This design was run with modified .lib files in place of the original ASAP7 PDK's. Gate delays, capacitances and power were changed (see the excerpt below), so these are not the results of the original ASAP7. The PDK's .lef, .gds and wire RC files are unchanged.

<file path="src/rtl/filter_pkg.sv">
// Shared geometry for the 5x5 window stage and the convolution stage behind it.
//   KSIZE        : window edge length
//   NBUF         : number of stored previous lines
//   elem_offset  : bit offset of element (r,c) inside a flattened window
package filter_pkg;

  localparam int unsigned KSIZE = 5;
  localparam int unsigned NBUF  = KSIZE - 1;

  // Bit offset of window element (r,c); r=0 is the top row, c=0 the left column.
  function automatic int elem_offset(input int r, input int c, input int dw);
    return (int'(KSIZE) * r + c) * dw;
  endfunction

endpackage

</file>
<file path="src/rtl/filter_window_5x5_if.sv">
// Pixel-stream in / window out bundle of the 5x5 window generator.
//   i_valid, i_sof, i_data : raster pixel stream from the producer
//   o_valid, o_win, o_last : registered window toward the convolution stage
//   master : producer/consumer side (testbench or upstream logic)
//   slave  : the window generator itself
interface filter_window_5x5_if #(
  parameter int unsigned DATA_WIDTH = 8
);
  import filter_pkg::*;

  logic                                  i_valid;
  logic                                  i_sof;
  logic [DATA_WIDTH-1:0]                 i_data;
  logic                                  o_valid;
  logic [KSIZE*KSIZE*DATA_WIDTH-1:0]     o_win;
  logic                                  o_last;

  modport master (
    output i_valid, i_sof, i_data,
    input  o_valid, o_win, o_last
  );

  modport slave (
    input  i_valid, i_sof, i_data,
    output o_valid, o_win, o_last
  );

endinterface

</file>
<file path="src/rtl/filter_line_buffer.sv">
// One image line of storage, indexed by column.
//   clk     : clock
//   we      : write enable (accepted pixel)
//   addr    : column address, shared by read and write
//   wdata   : value stored at addr on the rising edge
//   rdata_c : combinational read of addr; returns the value before this cycle's write
// Contents are intentionally not reset.
module filter_line_buffer #(
  parameter  int unsigned DATA_WIDTH = 8,
  parameter  int unsigned DEPTH      = 64,
  localparam int unsigned AW         = $clog2(DEPTH)
) (
  input  logic                  clk,
  input  logic                  we,
  input  logic [AW-1:0]         addr,
  input  logic [DATA_WIDTH-1:0] wdata,
  output logic [DATA_WIDTH-1:0] rdata_c
);

  logic [DATA_WIDTH-1:0] mem [DEPTH];

  assign rdata_c = mem[addr];

  always_ff @(posedge clk) begin
    if (we) mem[addr] <= wdata;
  end

endmodule

</file>
<file path="src/rtl/filter_window_5x5.sv">
// Raster-stream to 5x5 neighbourhood window generator.
//   clk  : clock, all logic on rising edge
//   rst  : synchronous active-high reset
//   bus  : slave side of filter_window_5x5_if
//          in : i_valid, i_sof, i_data
//          out: o_valid (one pulse per interior window, latency 1),
//               o_win (element (r,c) at elem_offset(r,c)), o_last (final window of frame)
// Only fully-interior windows are flagged; there is no border padding.
module filter_window_5x5
  import filter_pkg::*;
#(
  parameter int unsigned DATA_WIDTH = 8,
  parameter int unsigned IMG_WIDTH  = 64,
  parameter int unsigned IMG_HEIGHT = 64
) (
  input  logic              clk,
  input  logic              rst,
  filter_window_5x5_if.slave bus
);

  localparam int unsigned CW = $clog2(IMG_WIDTH);
  localparam int unsigned RW = $clog2(IMG_HEIGHT);

  logic [CW-1:0]         col, pos_col, col_nxt;
  logic [RW-1:0]         row, pos_row, row_nxt;
  logic                  accept;
  logic                  win_done;
  logic                  frame_end;
  logic [DATA_WIDTH-1:0] rd     [NBUF];
  logic [DATA_WIDTH-1:0] colvec [KSIZE];
  logic [DATA_WIDTH-1:0] win    [KSIZE][KSIZE];

  // Position of the pixel being accepted; a start-of-frame overrides the counters.
  always_comb begin
    accept   = bus.i_valid;
    pos_col  = bus.i_sof ? '0 : col;
    pos_row  = bus.i_sof ? '0 : row;
    col_nxt  = pos_col;
    row_nxt  = pos_row;
    if (pos_col == CW'(IMG_WIDTH - 1)) begin
      col_nxt = '0;
      row_nxt = (pos_row == RW'(IMG_HEIGHT - 1)) ? '0 : pos_row + RW'(1);
    end else begin
      col_nxt = pos_col + CW'(1);
    end
    // Window is complete only once four earlier rows and columns of this frame/line exist.
    win_done  = (pos_row >= RW'(KSIZE - 1)) && (pos_col >= CW'(KSIZE - 1));
    frame_end = win_done && (pos_row == RW'(IMG_HEIGHT - 1)) &&
                (pos_col == CW'(IMG_WIDTH - 1));
  end

  // Line buffers form a vertical shift chain: line k+1 takes what line k held at this column.
  for (genvar k = 0; k < int'(NBUF); k++) begin : g_line
    logic [DATA_WIDTH-1:0] wdata;
    if (k == 0) begin : g_head
      assign wdata = bus.i_data;
    end else begin : g_tail
      assign wdata = rd[k-1];
    end
    filter_line_buffer #(
      .DATA_WIDTH (DATA_WIDTH),
      .DEPTH      (IMG_WIDTH)
    ) u_line (
      .clk     (clk),
      .we      (accept),
      .addr    (pos_col),
      .wdata   (wdata),
      .rdata_c (rd[k])
    );
  end

  // Current column, top (oldest line) to bottom (incoming pixel).
  always_comb begin
    for (int r = 0; r < int'(NBUF); r++) colvec[r] = rd[int'(NBUF) - 1 - r];
    colvec[KSIZE-1] = bus.i_data;
  end

  // Window shift registers and output strobes.
  always_ff @(posedge clk) begin
    if (rst) begin
      col         <= '0;
      row         <= '0;
      bus.o_valid <= 1'b0;
      bus.o_last  <= 1'b0;
      for (int r = 0; r < int'(KSIZE); r++)
        for (int c = 0; c < int'(KSIZE); c++)
          win[r][c] <= '0;
    end else begin
      bus.o_valid <= accept && win_done;
      bus.o_last  <= accept && frame_end;
      if (accept) begin
        col <= col_nxt;
        row <= row_nxt;
        for (int r = 0; r < int'(KSIZE); r++) begin
          for (int c = 0; c < int'(KSIZE) - 1; c++)
            win[r][c] <= win[r][c+1];
          win[r][KSIZE-1] <= colvec[r];
        end
      end
    end
  end

  // Flatten the window registers onto the output bus.
  for (genvar r = 0; r < int'(KSIZE); r++) begin : g_out_r
    for (genvar c = 0; c < int'(KSIZE); c++) begin : g_out_c
      assign bus.o_win[elem_offset(r, c, int'(DATA_WIDTH)) +: DATA_WIDTH] = win[r][c];
    end
  end

endmodule

</file>
<file path="src/flat_wrapper.sv">
// flat-port wrapper written by rule: the top's interface ports become plain ports
module filter_window_5x5_flat import filter_pkg::*;
#(
  parameter int unsigned DATA_WIDTH = 8,
  parameter int unsigned IMG_WIDTH  = 64,
  parameter int unsigned IMG_HEIGHT = 64
)
  (clk, rst, bus_i_valid, bus_i_sof, bus_i_data, bus_o_valid, bus_o_win, bus_o_last);
  filter_window_5x5_if #(.DATA_WIDTH(DATA_WIDTH)) bus_i ();
  input  logic clk;
  input  logic rst;
  input wire logic [$bits(bus_i.i_valid)-1:0] bus_i_valid;
  input wire logic [$bits(bus_i.i_sof)-1:0] bus_i_sof;
  input wire logic [$bits(bus_i.i_data)-1:0] bus_i_data;
  output wire logic [$bits(bus_i.o_valid)-1:0] bus_o_valid;
  output wire logic [$bits(bus_i.o_win)-1:0] bus_o_win;
  output wire logic [$bits(bus_i.o_last)-1:0] bus_o_last;
  assign bus_i.i_valid = bus_i_valid;
  assign bus_i.i_sof = bus_i_sof;
  assign bus_i.i_data = bus_i_data;
  assign bus_o_valid = bus_i.o_valid;
  assign bus_o_win = bus_i.o_win;
  assign bus_o_last = bus_i.o_last;
  filter_window_5x5 #(.DATA_WIDTH(DATA_WIDTH), .IMG_WIDTH(IMG_WIDTH), .IMG_HEIGHT(IMG_HEIGHT)) u_core (.clk(clk), .rst(rst), .bus(bus_i));
endmodule
</file>
<file path="config.mk">
export PLATFORM = asap7
export DESIGN_NAME = filter_window_5x5_flat
export DESIGN_NICKNAME = d
export VERILOG_FILES = /design/src/rtl/filter_pkg.sv /design/src/rtl/filter_window_5x5_if.sv /design/src/rtl/filter_line_buffer.sv /design/src/rtl/filter_window_5x5.sv /design/src/flat_wrapper.sv
export SDC_FILE = /design/constraint.sdc
export NUM_CORES = 2
export LEC_CHECK = 0
export BUFFER_PORTS_ARGS = -buffer_cell BUFx2_ASAP7_75t_R
export CELL_PAD_IN_SITES_DETAIL_PLACEMENT = 0
export CELL_PAD_IN_SITES_GLOBAL_PLACEMENT = 1
export CORE_ASPECT_RATIO = 1.75
export CORE_MARGIN = 1
export CORE_UTILIZATION = 55
export CORNER = WC
export DETAILED_ROUTE_END_ITERATION = 10
export PLACE_DENSITY_LB_ADDON = 0.1
export RECOVER_POWER = 50
export REMOVE_ABC_BUFFERS = 1
export SYNTH_ARGS = -nofsm -noshare
export SYNTH_HDL_FRONTEND = slang
export SYNTH_SLANG_ARGS = --single-unit
export TNS_END_PERCENT = 100
export WC_NLDM_LIB_FILES = /design/modified/asap7sc7p5t_AO_RVT_SS_nldm_211120.lib /design/modified/asap7sc7p5t_INVBUF_RVT_SS_nldm_220122.lib /design/modified/asap7sc7p5t_OA_RVT_SS_nldm_211120.lib /design/modified/asap7sc7p5t_SIMPLE_RVT_SS_nldm_211120.lib /design/modified/asap7sc7p5t_SEQ_RVT_SS_nldm_220123.lib
</file>
<file path="constraint.sdc">
# times in ps, capacitances in fF
create_clock -name clk -period 1240 [get_ports clk]
set_input_delay 186 -clock clk [delete_from_list [all_inputs] [get_ports clk]]
set_output_delay 186 -clock clk [all_outputs]
set_load 1 [all_outputs]
</file>
<file path="asap7_excerpts/config.mk">
# Some lines of asap7/config.mk
# A value set with ?= is a default, which the design's own settings replace.
export DONT_USE_CELLS          = *x1p*_ASAP7* *xp*_ASAP7*
export DONT_USE_CELLS          += SDF* ICG*
export IO_PLACER_H             ?= M4
export IO_PLACER_V             ?= M5
export MIN_ROUTING_LAYER       ?= M2
export MIN_CLK_ROUTING_LAYER   ?= M4
export MAX_ROUTING_LAYER       ?= M7
</file>
<file path="asap7_excerpts/tech.lef">
# Some lines of asap7/lef/asap7_tech_1x_201209.lef
LAYER M1
  TYPE ROUTING ;
  DIRECTION VERTICAL ;
  PITCH 0.036 ;
  WIDTH 0.018 ;
END M1
LAYER M2
  TYPE ROUTING ;
  DIRECTION HORIZONTAL ;
  WIDTH 0.018 ;
  PITCH 0.045 0.036 ;
END M2
LAYER M3
  TYPE ROUTING ;
  DIRECTION VERTICAL ;
  PITCH 0.036 ;
  WIDTH 0.018 ;
END M3
LAYER M4
  TYPE ROUTING ;
  DIRECTION HORIZONTAL ;
  PITCH 0.048 ;
  WIDTH 0.024 ;
END M4
LAYER M5
  TYPE ROUTING ;
  DIRECTION VERTICAL ;
  PITCH 0.048 ;
  WIDTH 0.024 ;
END M5
LAYER M6
  TYPE ROUTING ;
  DIRECTION HORIZONTAL ;
  PITCH 0.064 ;
  WIDTH 0.032 ;
END M6
LAYER M7
  TYPE ROUTING ;
  DIRECTION VERTICAL ;
  PITCH 0.064 ;
  WIDTH 0.032 ;
  TYPE ROUTING ;
  DIRECTION VERTICAL ;
END M7
# Some lines of asap7/lef/asap7sc7p5t_28_R_1x_220121a.lef
SITE asap7sc7p5t
  CLASS CORE ;
  SIZE 0.054 BY 0.270 ;
END asap7sc7p5t
</file>
<file path="asap7_excerpts/setRC.tcl">
# Some lines of asap7/setRC.tcl
# kohm/um and fF/um, for estimates until the routed wires are extracted.
set_layer_rc -layer M2 -resistance 4.62311E-02 -capacitance 1.84542E-01
set_layer_rc -layer M3 -resistance 3.63251E-02 -capacitance 1.53955E-01
set_layer_rc -layer M4 -resistance 2.03083E-02 -capacitance 1.89434E-01
set_layer_rc -layer M5 -resistance 1.93005E-02 -capacitance 1.71593E-01
set_layer_rc -layer M6 -resistance 1.18619E-02 -capacitance 1.76146E-01
set_layer_rc -layer M7 -resistance 1.25311E-02 -capacitance 1.47030E-01
set_wire_rc -signal -resistance 3.23151E-02 -capacitance 1.73323E-01
set_wire_rc -clock -resistance 5.13971E-02 -capacitance 1.44549E-01
</file>
<file path="asap7_excerpts/modified/cells.lib">
/* Modified .lib (not the original ASAP7 values) */
/* An excerpt, not the whole library; the values are the modified ones that the flow read. It holds,
   for a selection of cell families, the type with the most total area after synthesis. Some cells
   of the worst setup path after layout are included. Delay tables are given for some arcs of that
   path, cut to the rows and columns near its slews and loads. Of an arc's conditions, only those
   that set its delay on the path are kept. The other tables are samples, cut to their first index
   points. Units and nominal conditions, the same in each file, are given once. Everything else is
   left out. */
/* /design/modified/asap7sc7p5t_AO_RVT_SS_nldm_211120.lib (modified) */
library (asap7sc7p5t_AO_RVT_SS_nldm_211120) {
  delay_model : table_lookup;
  capacitive_load_unit (1,ff);
  leakage_power_unit : "1pW";
  time_unit : "1ps";
  voltage_unit : "1V";
  input_threshold_pct_fall : 50;
  input_threshold_pct_rise : 50;
  nom_voltage : 0.63;
  output_threshold_pct_fall : 50;
  output_threshold_pct_rise : 50;
  slew_lower_threshold_pct_fall : 10;
  slew_lower_threshold_pct_rise : 10;
  slew_upper_threshold_pct_fall : 90;
  slew_upper_threshold_pct_rise : 90;
  lu_table_template (delay_template_7x7_x1) {
    variable_1 : input_net_transition;
    variable_2 : total_output_net_capacitance;
  }
  cell (AO21x1_ASAP7_75t_R) {
    area : 0.08748;
    leakage_power () {
      value : 2010.42;
    }
    pin (Y) {
      direction : output;
      function : "(A1 * A2) + (B)";
      max_capacitance : 46.08;
      timing () {
        related_pin : "A1";
        timing_sense : positive_unate;
        timing_type : combinational;
        cell_rise (delay_template_7x7_x1) {
          index_1 ("5, 10, 20");
          index_2 ("0.72, 1.44");
          values ( \
            "22.8133, 27.6678", \
            "23.9807, 28.8381", \
            "26.2386, 31.0643" \
          );
        }
      }
    }
    pin (A1) {
      direction : input;
      capacitance : 0.535086;
    }
    pin (A2) {
      direction : input;
      capacitance : 0.549382;
    }
    pin (B) {
      direction : input;
      capacitance : 0.550307;
    }
  }
}
/* /design/modified/asap7sc7p5t_INVBUF_RVT_SS_nldm_220122.lib (modified) */
library (asap7sc7p5t_INVBUF_RVT_SS_nldm_211120) {
  lu_table_template (delay_template_7x7_x1) {
    variable_1 : input_net_transition;
    variable_2 : total_output_net_capacitance;
  }
  cell (BUFx2_ASAP7_75t_R) {
    area : 0.0729;
    leakage_power () {
      value : 3319.18;
    }
    pin (Y) {
      direction : output;
      function : "A";
      max_capacitance : 92.16;
    }
    pin (A) {
      direction : input;
      capacitance : 0.47611;
    }
  }
  cell (BUFx3_ASAP7_75t_R) {
    area : 0.08748;
    pin (Y) {
      direction : output;
      function : "A";
      max_capacitance : 92.16;
      timing () {
        related_pin : "A";
        timing_sense : positive_unate;
        timing_type : combinational;
        cell_fall (delay_template_7x7_x1) {
          index_1 ("80, 160, 320");
          index_2 ("23.04, 46.08");
          values ( \
            "66.5235, 95.0088", \
            "78.3275, 107.024", \
            "93.6882, 122.381" \
          );
        }
      }
    }
    pin (A) {
      direction : input;
      capacitance : 0.552445;
    }
  }
  cell (INVx1_ASAP7_75t_R) {
    area : 0.04374;
    leakage_power () {
      value : 1492.1;
    }
    pin (Y) {
      direction : output;
      function : "!A";
      max_capacitance : 46.08;
      timing () {
        related_pin : "A";
        timing_sense : negative_unate;
        timing_type : combinational;
        cell_rise (delay_template_7x7_x1) {
          index_1 ("80, 160");
          index_2 ("23.04, 46.08");
          values ( \
            "211.13, 382.791", \
            "247.144, 418.388" \
          );
        }
      }
    }
    pin (A) {
      direction : input;
      capacitance : 0.659793;
    }
  }
}
/* /design/modified/asap7sc7p5t_OA_RVT_SS_nldm_211120.lib (modified) */
library (asap7sc7p5t_OA_RVT_SS_nldm_211120) {
  lu_table_template (delay_template_7x7_x1) {
    variable_1 : input_net_transition;
    variable_2 : total_output_net_capacitance;
  }
  power_lut_template (power_template_7x7_x1) {
    variable_1 : input_transition_time;
    variable_2 : total_output_net_capacitance;
  }
  cell (OA21x2_ASAP7_75t_R) {
    area : 0.10206;
    leakage_power () {
      value : 2695.33;
    }
    pin (Y) {
      direction : output;
      function : "(A1 * B) + (A2 * B)";
      max_capacitance : 92.16;
      timing () {
        related_pin : "B";
        timing_sense : positive_unate;
        timing_type : combinational;
        when : "(A1 * !A2)";
        cell_fall (delay_template_7x7_x1) {
          index_1 ("20, 40, 80");
          index_2 ("1.44, 2.88");
          values ( \
            "33.4184, 38.3585", \
            "41.0501, 46.0371", \
            "52.2815, 57.5696" \
          );
        }
      }
      internal_power () {
        related_pin : "B";
        when : "(!A1 * A2)";
        rise_power (power_template_7x7_x1) {
          index_1 ("5, 10");
          index_2 ("1.44, 2.88");
          values ( \
            "0.18308, 0.191122", \
            "0.180518, 0.188277" \
          );
        }
      }
    }
    pin (A1) {
      direction : input;
      capacitance : 0.548915;
    }
    pin (A2) {
      direction : input;
      capacitance : 0.580929;
    }
    pin (B) {
      direction : input;
      capacitance : 0.568821;
    }
  }
}
/* /design/modified/asap7sc7p5t_SIMPLE_RVT_SS_nldm_211120.lib (modified) */
library (asap7sc7p5t_SIMPLE_RVT_SS_nldm_211120) {
  lu_table_template (delay_template_7x7_x1) {
    variable_1 : input_net_transition;
    variable_2 : total_output_net_capacitance;
  }
  power_lut_template (power_template_7x7_x1) {
    variable_1 : input_transition_time;
    variable_2 : total_output_net_capacitance;
  }
  cell (AND2x2_ASAP7_75t_R) {
    area : 0.08748;
    leakage_power () {
      value : 3071.51;
    }
    pin (Y) {
      direction : output;
      function : "(A * B)";
      max_capacitance : 92.16;
      timing () {
        related_pin : "A";
        timing_sense : positive_unate;
        timing_type : combinational;
        cell_rise (delay_template_7x7_x1) {
          index_1 ("5, 10, 20");
          index_2 ("1.44, 2.88, 5.76");
          values ( \
            "24.6485, 29.5908, 38.2957", \
            "25.8906, 30.8305, 39.5414", \
            "28.1724, 33.0969, 41.8052" \
          );
        }
      }
    }
    pin (A) {
      direction : input;
      capacitance : 0.429596;
    }
    pin (B) {
      direction : input;
      capacitance : 0.470772;
    }
  }
  cell (NAND2x1_ASAP7_75t_R) {
    area : 0.08748;
    leakage_power () {
      value : 2315.17;
    }
    pin (Y) {
      direction : output;
      function : "(!A) + (!B)";
      max_capacitance : 46.08;
      timing () {
        related_pin : "B";
        timing_sense : negative_unate;
        timing_type : combinational;
        cell_fall (delay_template_7x7_x1) {
          index_1 ("80, 160, 320");
          index_2 ("0.72, 1.44, 2.88");
          values ( \
            "32.0319, 41.8458, 57.4195", \
            "40.2895, 54.0052, 75.3938", \
            "49.203, 67.902, 97.6381" \
          );
        }
      }
      internal_power () {
        related_pin : "B";
        rise_power (power_template_7x7_x1) {
          index_1 ("5, 10, 20");
          index_2 ("0.72, 1.44, 2.88");
          values ( \
            "0.257024, 0.265064, 0.270912", \
            "0.246468, 0.256535, 0.263507", \
            "0.238271, 0.243701, 0.253865" \
          );
        }
      }
    }
    pin (A) {
      direction : input;
      capacitance : 1.14687;
    }
    pin (B) {
      direction : input;
      capacitance : 1.14631;
    }
  }
  cell (NOR2x1_ASAP7_75t_R) {
    area : 0.08748;
    leakage_power () {
      value : 1839.44;
    }
    pin (Y) {
      direction : output;
      function : "(!A * !B)";
      max_capacitance : 46.08;
      timing () {
        related_pin : "A";
        timing_sense : negative_unate;
        timing_type : combinational;
        cell_fall (delay_template_7x7_x1) {
          index_1 ("160, 320");
          index_2 ("0.72, 1.44, 2.88");
          values ( \
            "59.3671, 70.7514, 89.7587", \
            "83.7978, 99.1933, 125.027" \
          );
        }
      }
    }
    pin (A) {
      direction : input;
      capacitance : 0.874391;
    }
    pin (B) {
      direction : input;
      capacitance : 0.888758;
    }
  }
  cell (OR3x1_ASAP7_75t_R) {
    area : 0.08748;
    leakage_power () {
      value : 1430.07;
    }
    pin (Y) {
      direction : output;
      function : "(A) + (B) + (C)";
      max_capacitance : 46.08;
      timing () {
        related_pin : "A";
        timing_sense : positive_unate;
        timing_type : combinational;
        cell_rise (delay_template_7x7_x1) {
          index_1 ("5, 10");
          index_2 ("0.72, 1.44");
          values ( \
            "15.5931, 19.5434", \
            "17.0068, 20.9765" \
          );
        }
      }
    }
    pin (A) {
      direction : input;
      capacitance : 0.631556;
    }
    pin (B) {
      direction : input;
      capacitance : 0.587538;
    }
    pin (C) {
      direction : input;
      capacitance : 0.588138;
    }
  }
  cell (XNOR2x2_ASAP7_75t_R) {
    area : 0.16038;
    leakage_power () {
      value : 7051.91;
    }
    pin (Y) {
      direction : output;
      function : "(A * B) + (!A * !B)";
      max_capacitance : 92.16;
      timing () {
        related_pin : "A";
        timing_sense : positive_unate;
        timing_type : combinational;
        when : "B";
        cell_rise (delay_template_7x7_x1) {
          index_1 ("5, 10, 20");
          index_2 ("1.44, 2.88, 5.76");
          values ( \
            "29.3256, 34.7376, 44.0887", \
            "30.5426, 35.9566, 45.3085", \
            "32.9413, 38.3453, 47.7002" \
          );
        }
      }
    }
    pin (A) {
      direction : input;
      capacitance : 1.10067;
    }
    pin (B) {
      direction : input;
      capacitance : 1.04773;
    }
  }
}
/* /design/modified/asap7sc7p5t_SEQ_RVT_SS_nldm_220123.lib (modified) */
library (asap7sc7p5t_SEQ_RVT_SS_nldm_220123) {
  lu_table_template (delay_template_7x7) {
    variable_1 : input_net_transition;
    variable_2 : total_output_net_capacitance;
  }
  power_lut_template (passive_power_template_7x1) {
    variable_1 : input_transition_time;
  }
  cell (DFFHQNx1_ASAP7_75t_R) {
    area : 0.2916;
    leakage_power () {
      value : 5824.24;
    }
    pin (QN) {
      direction : output;
      function : "IQN";
      max_capacitance : 46.08;
      timing () {
        related_pin : "CLK";
        timing_sense : non_unate;
        timing_type : rising_edge;
        cell_rise (delay_template_7x7) {
          index_1 ("5, 10, 20");
          index_2 ("0.72, 1.44, 2.88");
          values ( \
            "53.048, 58.9317, 68.566", \
            "54.4394, 60.3191, 69.958", \
            "57.2731, 63.1491, 72.7843" \
          );
        }
      }
    }
    pin (CLK) {
      direction : input;
      capacitance : 0.607428;
      internal_power () {
        when : "(!D * !QN)";
        fall_power (passive_power_template_7x1) {
          index_1 ("5, 10, 20");
          values ( \
            "0.532536, 0.530055, 0.52522" \
          );
        }
      }
    }
    pin (D) {
      direction : input;
      capacitance : 0.713627;
    }
    ff (IQN,IQNN) {
      clocked_on : "CLK";
      next_state : "!D";
    }
  }
}
</file>
# results with the modified .lib
==> Word-level counts from Yosys, hierarchy flattened <==
Memories as Yosys holds them, arrays and structs flattened.
Index checks and enable logic that the tools add are counted.
{ "classes": {"muxes": 36, "n_lt_le_gt_ge": 2, "eq_ne": 2, "n_bitwise": 25, "n_addsub": 2, "n_reduce_logical": 5} }
{ "ops": {"columns": ["cell", "count"], "rows": [
  ["2-to-1 mux 8 bit", 25],
  ["2-to-1 mux 6 bit", 5],
  ["OR 1 bit", 25],
  ["adder 6 x 1 -> 6 bit (second input constant)", 2],
  ["== test 6 bit (second input constant)", 2],
  ["greater-or-equal comparator 6 x 3 -> 1 bit (second input constant)", 2],
  ["2-to-1 mux 1 bit", 6],
  ["logical AND 1 bit", 5]
]} }
{ "word_totals": {"ram_bits": 2248, "reg_bits": 14, "wordCells": 81, "n_memories": 5, "in_bits": 12, "output_inout_bits": 202} }
{ "memory_table": {"columns": ["name", "words", "word_bits", "read_ports", "rd_clocked_by_memory_dff", "wr", "line_no", "source"], "rows": [
  ["u_core.g_line[0].u_line.mem", 64, 8, 1, 0, 1, "filter_line_buffer.sv:20", "logic [DATA_WIDTH-1:0] mem [DEPTH];"],
  ["u_core.g_line[1].u_line.mem", 64, 8, 1, 0, 1, "filter_line_buffer.sv:20", null],
  ["u_core.g_line[2].u_line.mem", 64, 8, 1, 0, 1, "filter_line_buffer.sv:20", null],
  ["u_core.g_line[3].u_line.mem", 64, 8, 1, 0, 1, "filter_line_buffer.sv:20", null],
  ["u_core.win", 5, 40, 5, 0, 5, "filter_window_5x5.sv:31", "logic [DATA_WIDTH-1:0] win [KSIZE][KSIZE];"]
]} }

==> Depth between registers and ports, before layout <==
{ "depth": {"word_depth": 6, "mapped_depth": 15, "ltp_nobuf": 7} }

==> Hierarchy <==
Synthesis repeated with hierarchy kept, for this count alone.
{ "unflattened": {"hier_cells": 10540, "hier_area_um2": 1445.053} }
{ "modules_own_cells": {"columns": ["module", "area_each_um2", "cells_per_inst", "seq_area_each_um2", "instances"], "rows": [
  ["filter_line_buffer (u_core.g_line[1].u_line ...)", 329.741, 2389, 149.299, 3],
  ["filter_line_buffer (u_core.g_line[0].u_line)", 330.179, 2401, 149.299, 1],
  ["filter_window_5x5", 125.650, 972, 62.402, 1]
]} }

==> Least setup slack after synthesis <==
OpenSTA, ideal clock, no wires.
{ "synth_timing": {"path_kind": "in2reg", "from": "in bus_i_sof", "to": "mem u_core.win[0][7] (netlist name)", "stages": 11, "required_time_ps": 1217.2, "path_buffers": 5, "path_slack_ps": 586.9, "arrival_ps": 630.4, "setup_ps": 22.8, "cell_sequence": "BUFx6f -> BUFx4f -> OR3x1 -> BUFx2 -> BUFx2 -> BUFx2 -> OA22x2 -> OA211x2 -> OA33x2 -> AOI211x1 -> OA31x2"} }
{ "synth_lines": {"columns": ["item", "line_no", "source"], "rows": [
  ["from (decl)", "flat_wrapper.sv:13", "input wire logic [$bits(bus_i.i_sof)-1:0] bus_i_sof;"],
  ["to (decl)", "filter_window_5x5.sv:31", null]
]} }

==> Worst setup path after layout <==
{ "layout_timing": {"from": "in bus_i_valid", "to": "mem u_core.g_line[3].u_line.mem[39][2]"} }
{ "layout_between": {"elab_chain_len": 2} }
{ "layout_rtl": {"columns": ["item", "line_no", "source"], "rows": [
  ["from (decl)", "flat_wrapper.sv:12", "input wire logic [$bits(bus_i.i_valid)-1:0] bus_i_valid;"],
  ["2-to-1 mux 1 bit", "filter_line_buffer.sv:25", "if (we) mem[addr] <= wdata;"],
  ["2-to-1 mux 1 bit (implied by the code)", "filter_line_buffer.sv:25", null],
  ["to (decl)", "filter_line_buffer.sv:20", null]
]} }
Every way passes these cells.

==> Use of the excerpt's cells after synthesis <==
{ "synth_cell_usage": {"columns": ["cell", "count", "area_um2"], "rows": [
  ["DFFHQNx1", 2262, 659.599],
  ["OA21x2", 1664, 169.828],
  ["NAND2x1", 1829, 160.001],
  ["AO21x1", 1171, 102.439],
  ["BUFx2", 996, 72.608],
  ["NOR2x1", 534, 46.714],
  ["AND2x2", 414, 36.217],
  ["INVx1", 544, 23.795],
  ["OR3x1", 175, 15.309],
  ["BUFx3", 133, 11.635],
  ["XNOR2x2", 1, 0.160],
  ["other types (33)", 1607, 201.568],
  ["total", 11330, 1499.874]
]} }

==> Cell delays on the worst setup path of the routed design <==
Extracted parasitics: loads include the wires, and delays are computed at the effective capacitance, not at the whole load.
{ "layout_path_start": {"path_kind": "in2reg", "port_arrival_ps": 186.0} }
{ "layout_arcs": {"columns": ["cell", "arc", "edges", "wire_delay_in_ps", "input_slew_ps", "output_load_fF", "cell_delay_ps"], "rows": [
  ["BUFx2", "A to Y", "fall to fall", 0.0, 0.1, 15.64, 42.6],
  ["INVx1", "A to Y", "fall to rise", 13.1, 82.5, 35.28, 268.4],
  ["NOR2x1", "A to Y", "rise to fall", 48.9, 666.8, 2.38, 187.4],
  ["BUFx2", "A to Y", "fall to fall", 0.1, 201.5, 44.13, 125.3],
  ["BUFx3", "A to Y", "fall to fall", 19.7, 205.7, 40.50, 97.3],
  ["NAND2x1", "A to Y", "fall to rise", 9.2, 126.8, 1.27, 72.6],
  ["BUFx3", "A to Y", "rise to rise", 0.1, 78.4, 22.00, 64.9],
  ["NAND2x1", "B to Y", "rise to fall", 8.0, 95.1, 0.67, 32.8],
  ["OA21x2", "B to Y", "fall to fall", 0.0, 38.8, 1.01, 39.1]
]} }
{ "layout_path_end": {"arrival_ps": 1215.7, "required_time_ps": 1350.4, "path_slack_ps": 134.8} }

# results with the modified .lib
==> impl_summary.txt <==
----------------------------------------------------
[Logic synthesis]
  Synthesis Warnings ... 2
  Synthesized flop and latch total ... roughly 2300
  Main flop type after synthesis ... DFFHQNx1_ASAP7_75t_R
  Area share of the leading cell type in the synthesized netlist ... around 44%
  Cell with the most instances after synthesis ... DFFHQNx1_ASAP7_75t_R
  Part of the Yosys area used for sequential elements ... between 40% and 50%
  Synthesized area ... between 0.001 and 0.0015 mm2
  Main area contributors after synthesis ... DFFHQNx1_ASAP7_75t_R 44%, OA21x2_ASAP7_75t_R 11%, NAND2x1_ASAP7_75t_R 11%, AO21x1_ASAP7_75t_R 6.8%, BUFx2_ASAP7_75t_R 4.8%
  Commonest cells in the synthesized netlist ... 2262 x DFFHQNx1_ASAP7_75t_R, 1829 x NAND2x1_ASAP7_75t_R, 1664 x OA21x2_ASAP7_75t_R
  Number of distinct library cells after synthesis ... 44
  Cells after Synth ... 11300
  Fraction of registers with async set/reset ... 0%
  Mean area per synthesized cell ... 0.132 um2
  Cell type with the largest total area after synthesis ... DFFHQNx1_ASAP7_75t_R

[Global routing]
  Total overflow reported by the global router ... 0
  GRT Max-Usage Layer ... M3
  Wire length of the first global-routing pass ... 62200 um
  M3 capacity usage during global routing ... 39.9%
  Number of global-route vias before repair ... ~92000
  Global routing M2 resource utilization ... 37.8%
  Overall track demand over capacity in global routing ... 17.7%
  Routing usage on M4 ... 3.45%
  Largest net degree at the start of global routing ... 104

[STA]
  Final-report setup violation count ... 0
  Min Tclk post-route ... ~1100 ps
  Period utilization ... 89.1%
  Fin. max-slew vios ... between 900 and 1000
  Highest achievable clock rate ... between 900 and 1000 MHz
  Total negative setup slack ... 0 ps
  Hold Violations, Final ... 0
  Clock skew ... roughly 14 ps
  Worst rel slew slack ... -111%
  RSZ-0062 raised after global routing ... no
  Slew at the pin closest to its max-slew limit ... 676 ps

[Clocking]
  Clock slew seen by the registers of the worst setup and hold paths ... 20 ps
  Number of H-tree levels ... 4
  TritonCTS clock tree ... built
  Max Root-Sink Buffers ... 4
  Source-to-sink clock delay at the later pin of the worst-skew pair ... ~130 ps
  Count of clock tree sinks ... between 2000 and 2500
  CTS resizes ... 0
  Post-CTS Hold Fix Bufs ... 0
  Number of setup buffers added after CTS ... 0
  Clock root cell ... BUFx16f_ASAP7_75t_R
  TritonCTS buffer count ... 147

[Cells and area]
  Layout Area Growth over Synthesis ... 3.67%
  Final cell area excluding filler cells ... 0.00155 mm2
  Share of final-layout standard cells stronger than drive strength 1 ... 32.7%
  Number of antenna repair diodes ... 0
  Fin cells ... 11700
  Nets ... 10900
  Core occupancy in the finished layout ... a little under three fifths
  Count of fill cells added during filler insertion ... 13700

[Place]
  Total instance count after detailed placement ... about 11000
  RePlAce Congestion ... between 0.6 and 0.7
  Cell Area, Placed ... 0.00149 mm2
  Detailed-placement wirelength estimate ... between 20000 and 30000 um
  Number of buffers inserted by port buffering ... 213

[Floorplanning]
  Die X ... 41.5 um
  Die area ... 0.00295 mm2
  Chip Height ... 71.1 um
  Top-level I/O count ... 214
  Core region area ... 0.00271 mm2
  Starting utilization of the core area ... 55.3%
  Number of placement rows ... 255

[Route]
  Via-per-instance ratio ... a little over 9
  DRT Pass-1 Iters ... 4
  Remaining DRCs ... 0
  Number of nets with antenna violations after routing ... 0
  Routed length per instance ... 3.88 um
  Overall routed net length ... 45200 um
  Initial drt markers ... 2438
  Via count ... between 100k and 150k

[Critical path]
  R2R cell count ... 10
  Worst R2R Setup Slack ... around 160 ps
  Longest individual stage delay on the worst path ... 268 ps
  Crit path required time ... around 1400 ps
  Worst path slowest cell ... INVx1_ASAP7_75t_R
  Buffers and inverters on the worst path ... 5
  Reg-to-Reg Start ... u_core.col[0]$_SDFFE_PP0P_
  Critical-path maximum fanout ... 34
  Ordered list of cells on the worst path ... BUFx2 > INVx1 > NOR2x1 > BUFx2 > BUFx3 > NAND2x1 > BUFx3 > NAND2x1 > OA21x2
  Worst flop-to-flop path endpoint ... u_core.win[0][126]$_SDFFCE_PN0P_
  Startpoint class of the critical path ... input port
  Family of cells with the greatest summed delay on the critical path ... buffers and inverters
  Critical path data arrival time ... 1216 ps
  Category of the worst setup path capture point ... flip-flop
  Class of the most critical setup path ... input port to flip-flop

[Outcome]
  Outcome ... finished, violations left
  Violations in the final reports ... capacitance limit, slew limit

[Min path]
  Number of cells on the worst hold path ... 1
  Worst min-delay path category ... flip-flop to flip-flop
  Hold-critical path endpoint ... u_core.g_line[0].u_line.mem[63][6]$_DFFE_PP_
  Hold Path Origin ... u_core.g_line[0].u_line.mem[63][6]$_DFFE_PP_

[Flow run]
  Number of maximum-capacitance constraint violations ... 1

[Pwr]
  Peak supply drop ... 1900 uV
  Pwr dens ... 3270 mW/mm2
  Leakage power summed over all cells ... between 30000 and 40000 nW

----------------------------------------------------
==> worst max-delay path by stage <==
stage / startpoint / end / slack, ps / cells after the start
after floorplan: u_core.col[0]$_SDFFE_PP0P_ / u_core.g_line[1].u_line.mem[9][2]$_DFFE_PP_ / -7376 / 7
after global placement: bus_i_sof / u_core.g_line[3].u_line.mem[62][5]$_DFFE_PP_ / 269 / 11
after detailed placement: bus_i_sof / u_core.g_line[3].u_line.mem[62][5]$_DFFE_PP_ / 268 / 11
after CTS: u_core.col[0]$_SDFFE_PP0P_ / u_core.g_line[2].u_line.mem[63][4]$_DFFE_PP_ / 319 / 11
after global routing: bus_i_valid / u_core.g_line[3].u_line.mem[39][4]$_DFFE_PP_ / 134 / 9
final: bus_i_valid / u_core.g_line[3].u_line.mem[39][2]$_DFFE_PP_ / 135 / 9
==> layout make-up <==
type / count / area, um2 / share of cell area (%)
timing repair buffer: 586 / 52.4 / 3.37
clock inverter: 92 / 5.63 / 0.362
inverter: 545 / 24.0 / 1.54
multi-input combinational: 7380 / 730 / 46.9
clock buffer: 153 / 64.9 / 4.18
tap: 638 / 18.6 / 1.20
sequential: 2262 / 660 / 42.4
==> stage by stage <==
stage               power, mW  hold slack [ps]  setup slack, ps
floorplan                2.70             59.8            -7376
global placement         2.80             62.3              269
detailed placement       2.80             63.0              268
CTS                      5.08             54.1              319
global route             5.14             68.4              134
finish                   5.08             63.0              135
==> where the power goes <==
part	internal (mW)	switching (mW)	total [mW]
clock network	1.59	0.739	2.33
registers	2.13	0.0504	2.19
logic	0.252	0.291	0.561
==> logic make-up (layout without fill, tap and decap cells) <==
family	after synthesis	count (layout)	share of synthesized area, %
buf+inv	1688	1376	7.32
simple gates	3302	3302	19.5
xor+xnor	1	1	0.0107
compound gates	4077	4077	29.2
flops	2262	2262	44.0
==> worst reg2reg max path: stages (launching register included) <==
cell and delay, ps:
DFFHQNx3_ASAP7_75t_R 122, NOR2x1_ASAP7_75t_R 198, NAND2x1_ASAP7_75t_R 205, BUFx2_ASAP7_75t_R 102
BUFx3_ASAP7_75t_R 62, OA222x2_ASAP7_75t_R 66, OA21x2_ASAP7_75t_R 38, AOI211x1_ASAP7_75t_R 51
OR4x1_ASAP7_75t_R 63, BUFx6f_ASAP7_75t_R 43, OA21x2_ASAP7_75t_R 120
==> state kept, by name, summed over array words and instances (netlist names) <==
signal / flops
u_core.g_line.u_line.mem: 2048
u_core.bus.o_last: 1
u_core.col: 6
u_core.bus.o_valid: 1
u_core.row: 6
u_core.win: 200
==> routing by layer <==
| layer | wire length, um | part of all wire, % |
|---|---|---|
| M5 | 1720 | 3.8 |
| M2 | 14600 | 32 |
| M7 | 15 | 0.033 |
| M4 | 5250 | 12 |
| M6 | 9 | 0.020 |
| M3 | 23700 | 52 |
==> layout by cell type, fill, tap and decap left out, types with 17 or more instances in the layout <==
| cell type | n |
|---|---|
| AO222x2_ASAP7_75t_R | 34 |
| AOI22x1_ASAP7_75t_R | 25 |
| BUFx3_ASAP7_75t_R | 180 |
| OR4x1_ASAP7_75t_R | 71 |
| INVx2_ASAP7_75t_R | 30 |
| OA22x2_ASAP7_75t_R | 54 |
| BUFx24_ASAP7_75t_R | 136 |
| NOR2x1_ASAP7_75t_R | 538 |
| AO221x1_ASAP7_75t_R | 75 |
| NAND2x1_ASAP7_75t_R | 1840 |
| BUFx2_ASAP7_75t_R | 308 |
| AOI21x1_ASAP7_75t_R | 44 |
| AOI211x1_ASAP7_75t_R | 19 |
| AND4x1_ASAP7_75t_R | 34 |
| AO32x1_ASAP7_75t_R | 90 |
| OAI21x1_ASAP7_75t_R | 114 |
| AO21x1_ASAP7_75t_R | 1171 |
| AND3x1_ASAP7_75t_R | 137 |
| DFFHQNx1_ASAP7_75t_R | 2259 |
| INVx1_ASAP7_75t_R | 569 |
| OA211x2_ASAP7_75t_R | 455 |
| OA21x2_ASAP7_75t_R | 1664 |
| INVx3_ASAP7_75t_R | 25 |
| OA222x2_ASAP7_75t_R | 52 |
| AO22x1_ASAP7_75t_R | 51 |
| OR3x1_ASAP7_75t_R | 175 |
| BUFx6f_ASAP7_75t_R | 96 |
| OR2x2_ASAP7_75t_R | 68 |
| OAI22x1_ASAP7_75t_R | 181 |
| AND2x2_ASAP7_75t_R | 414 |
| BUFx16f_ASAP7_75t_R | 17 |
No activity file was read; power rests on OpenSTA's default activity.
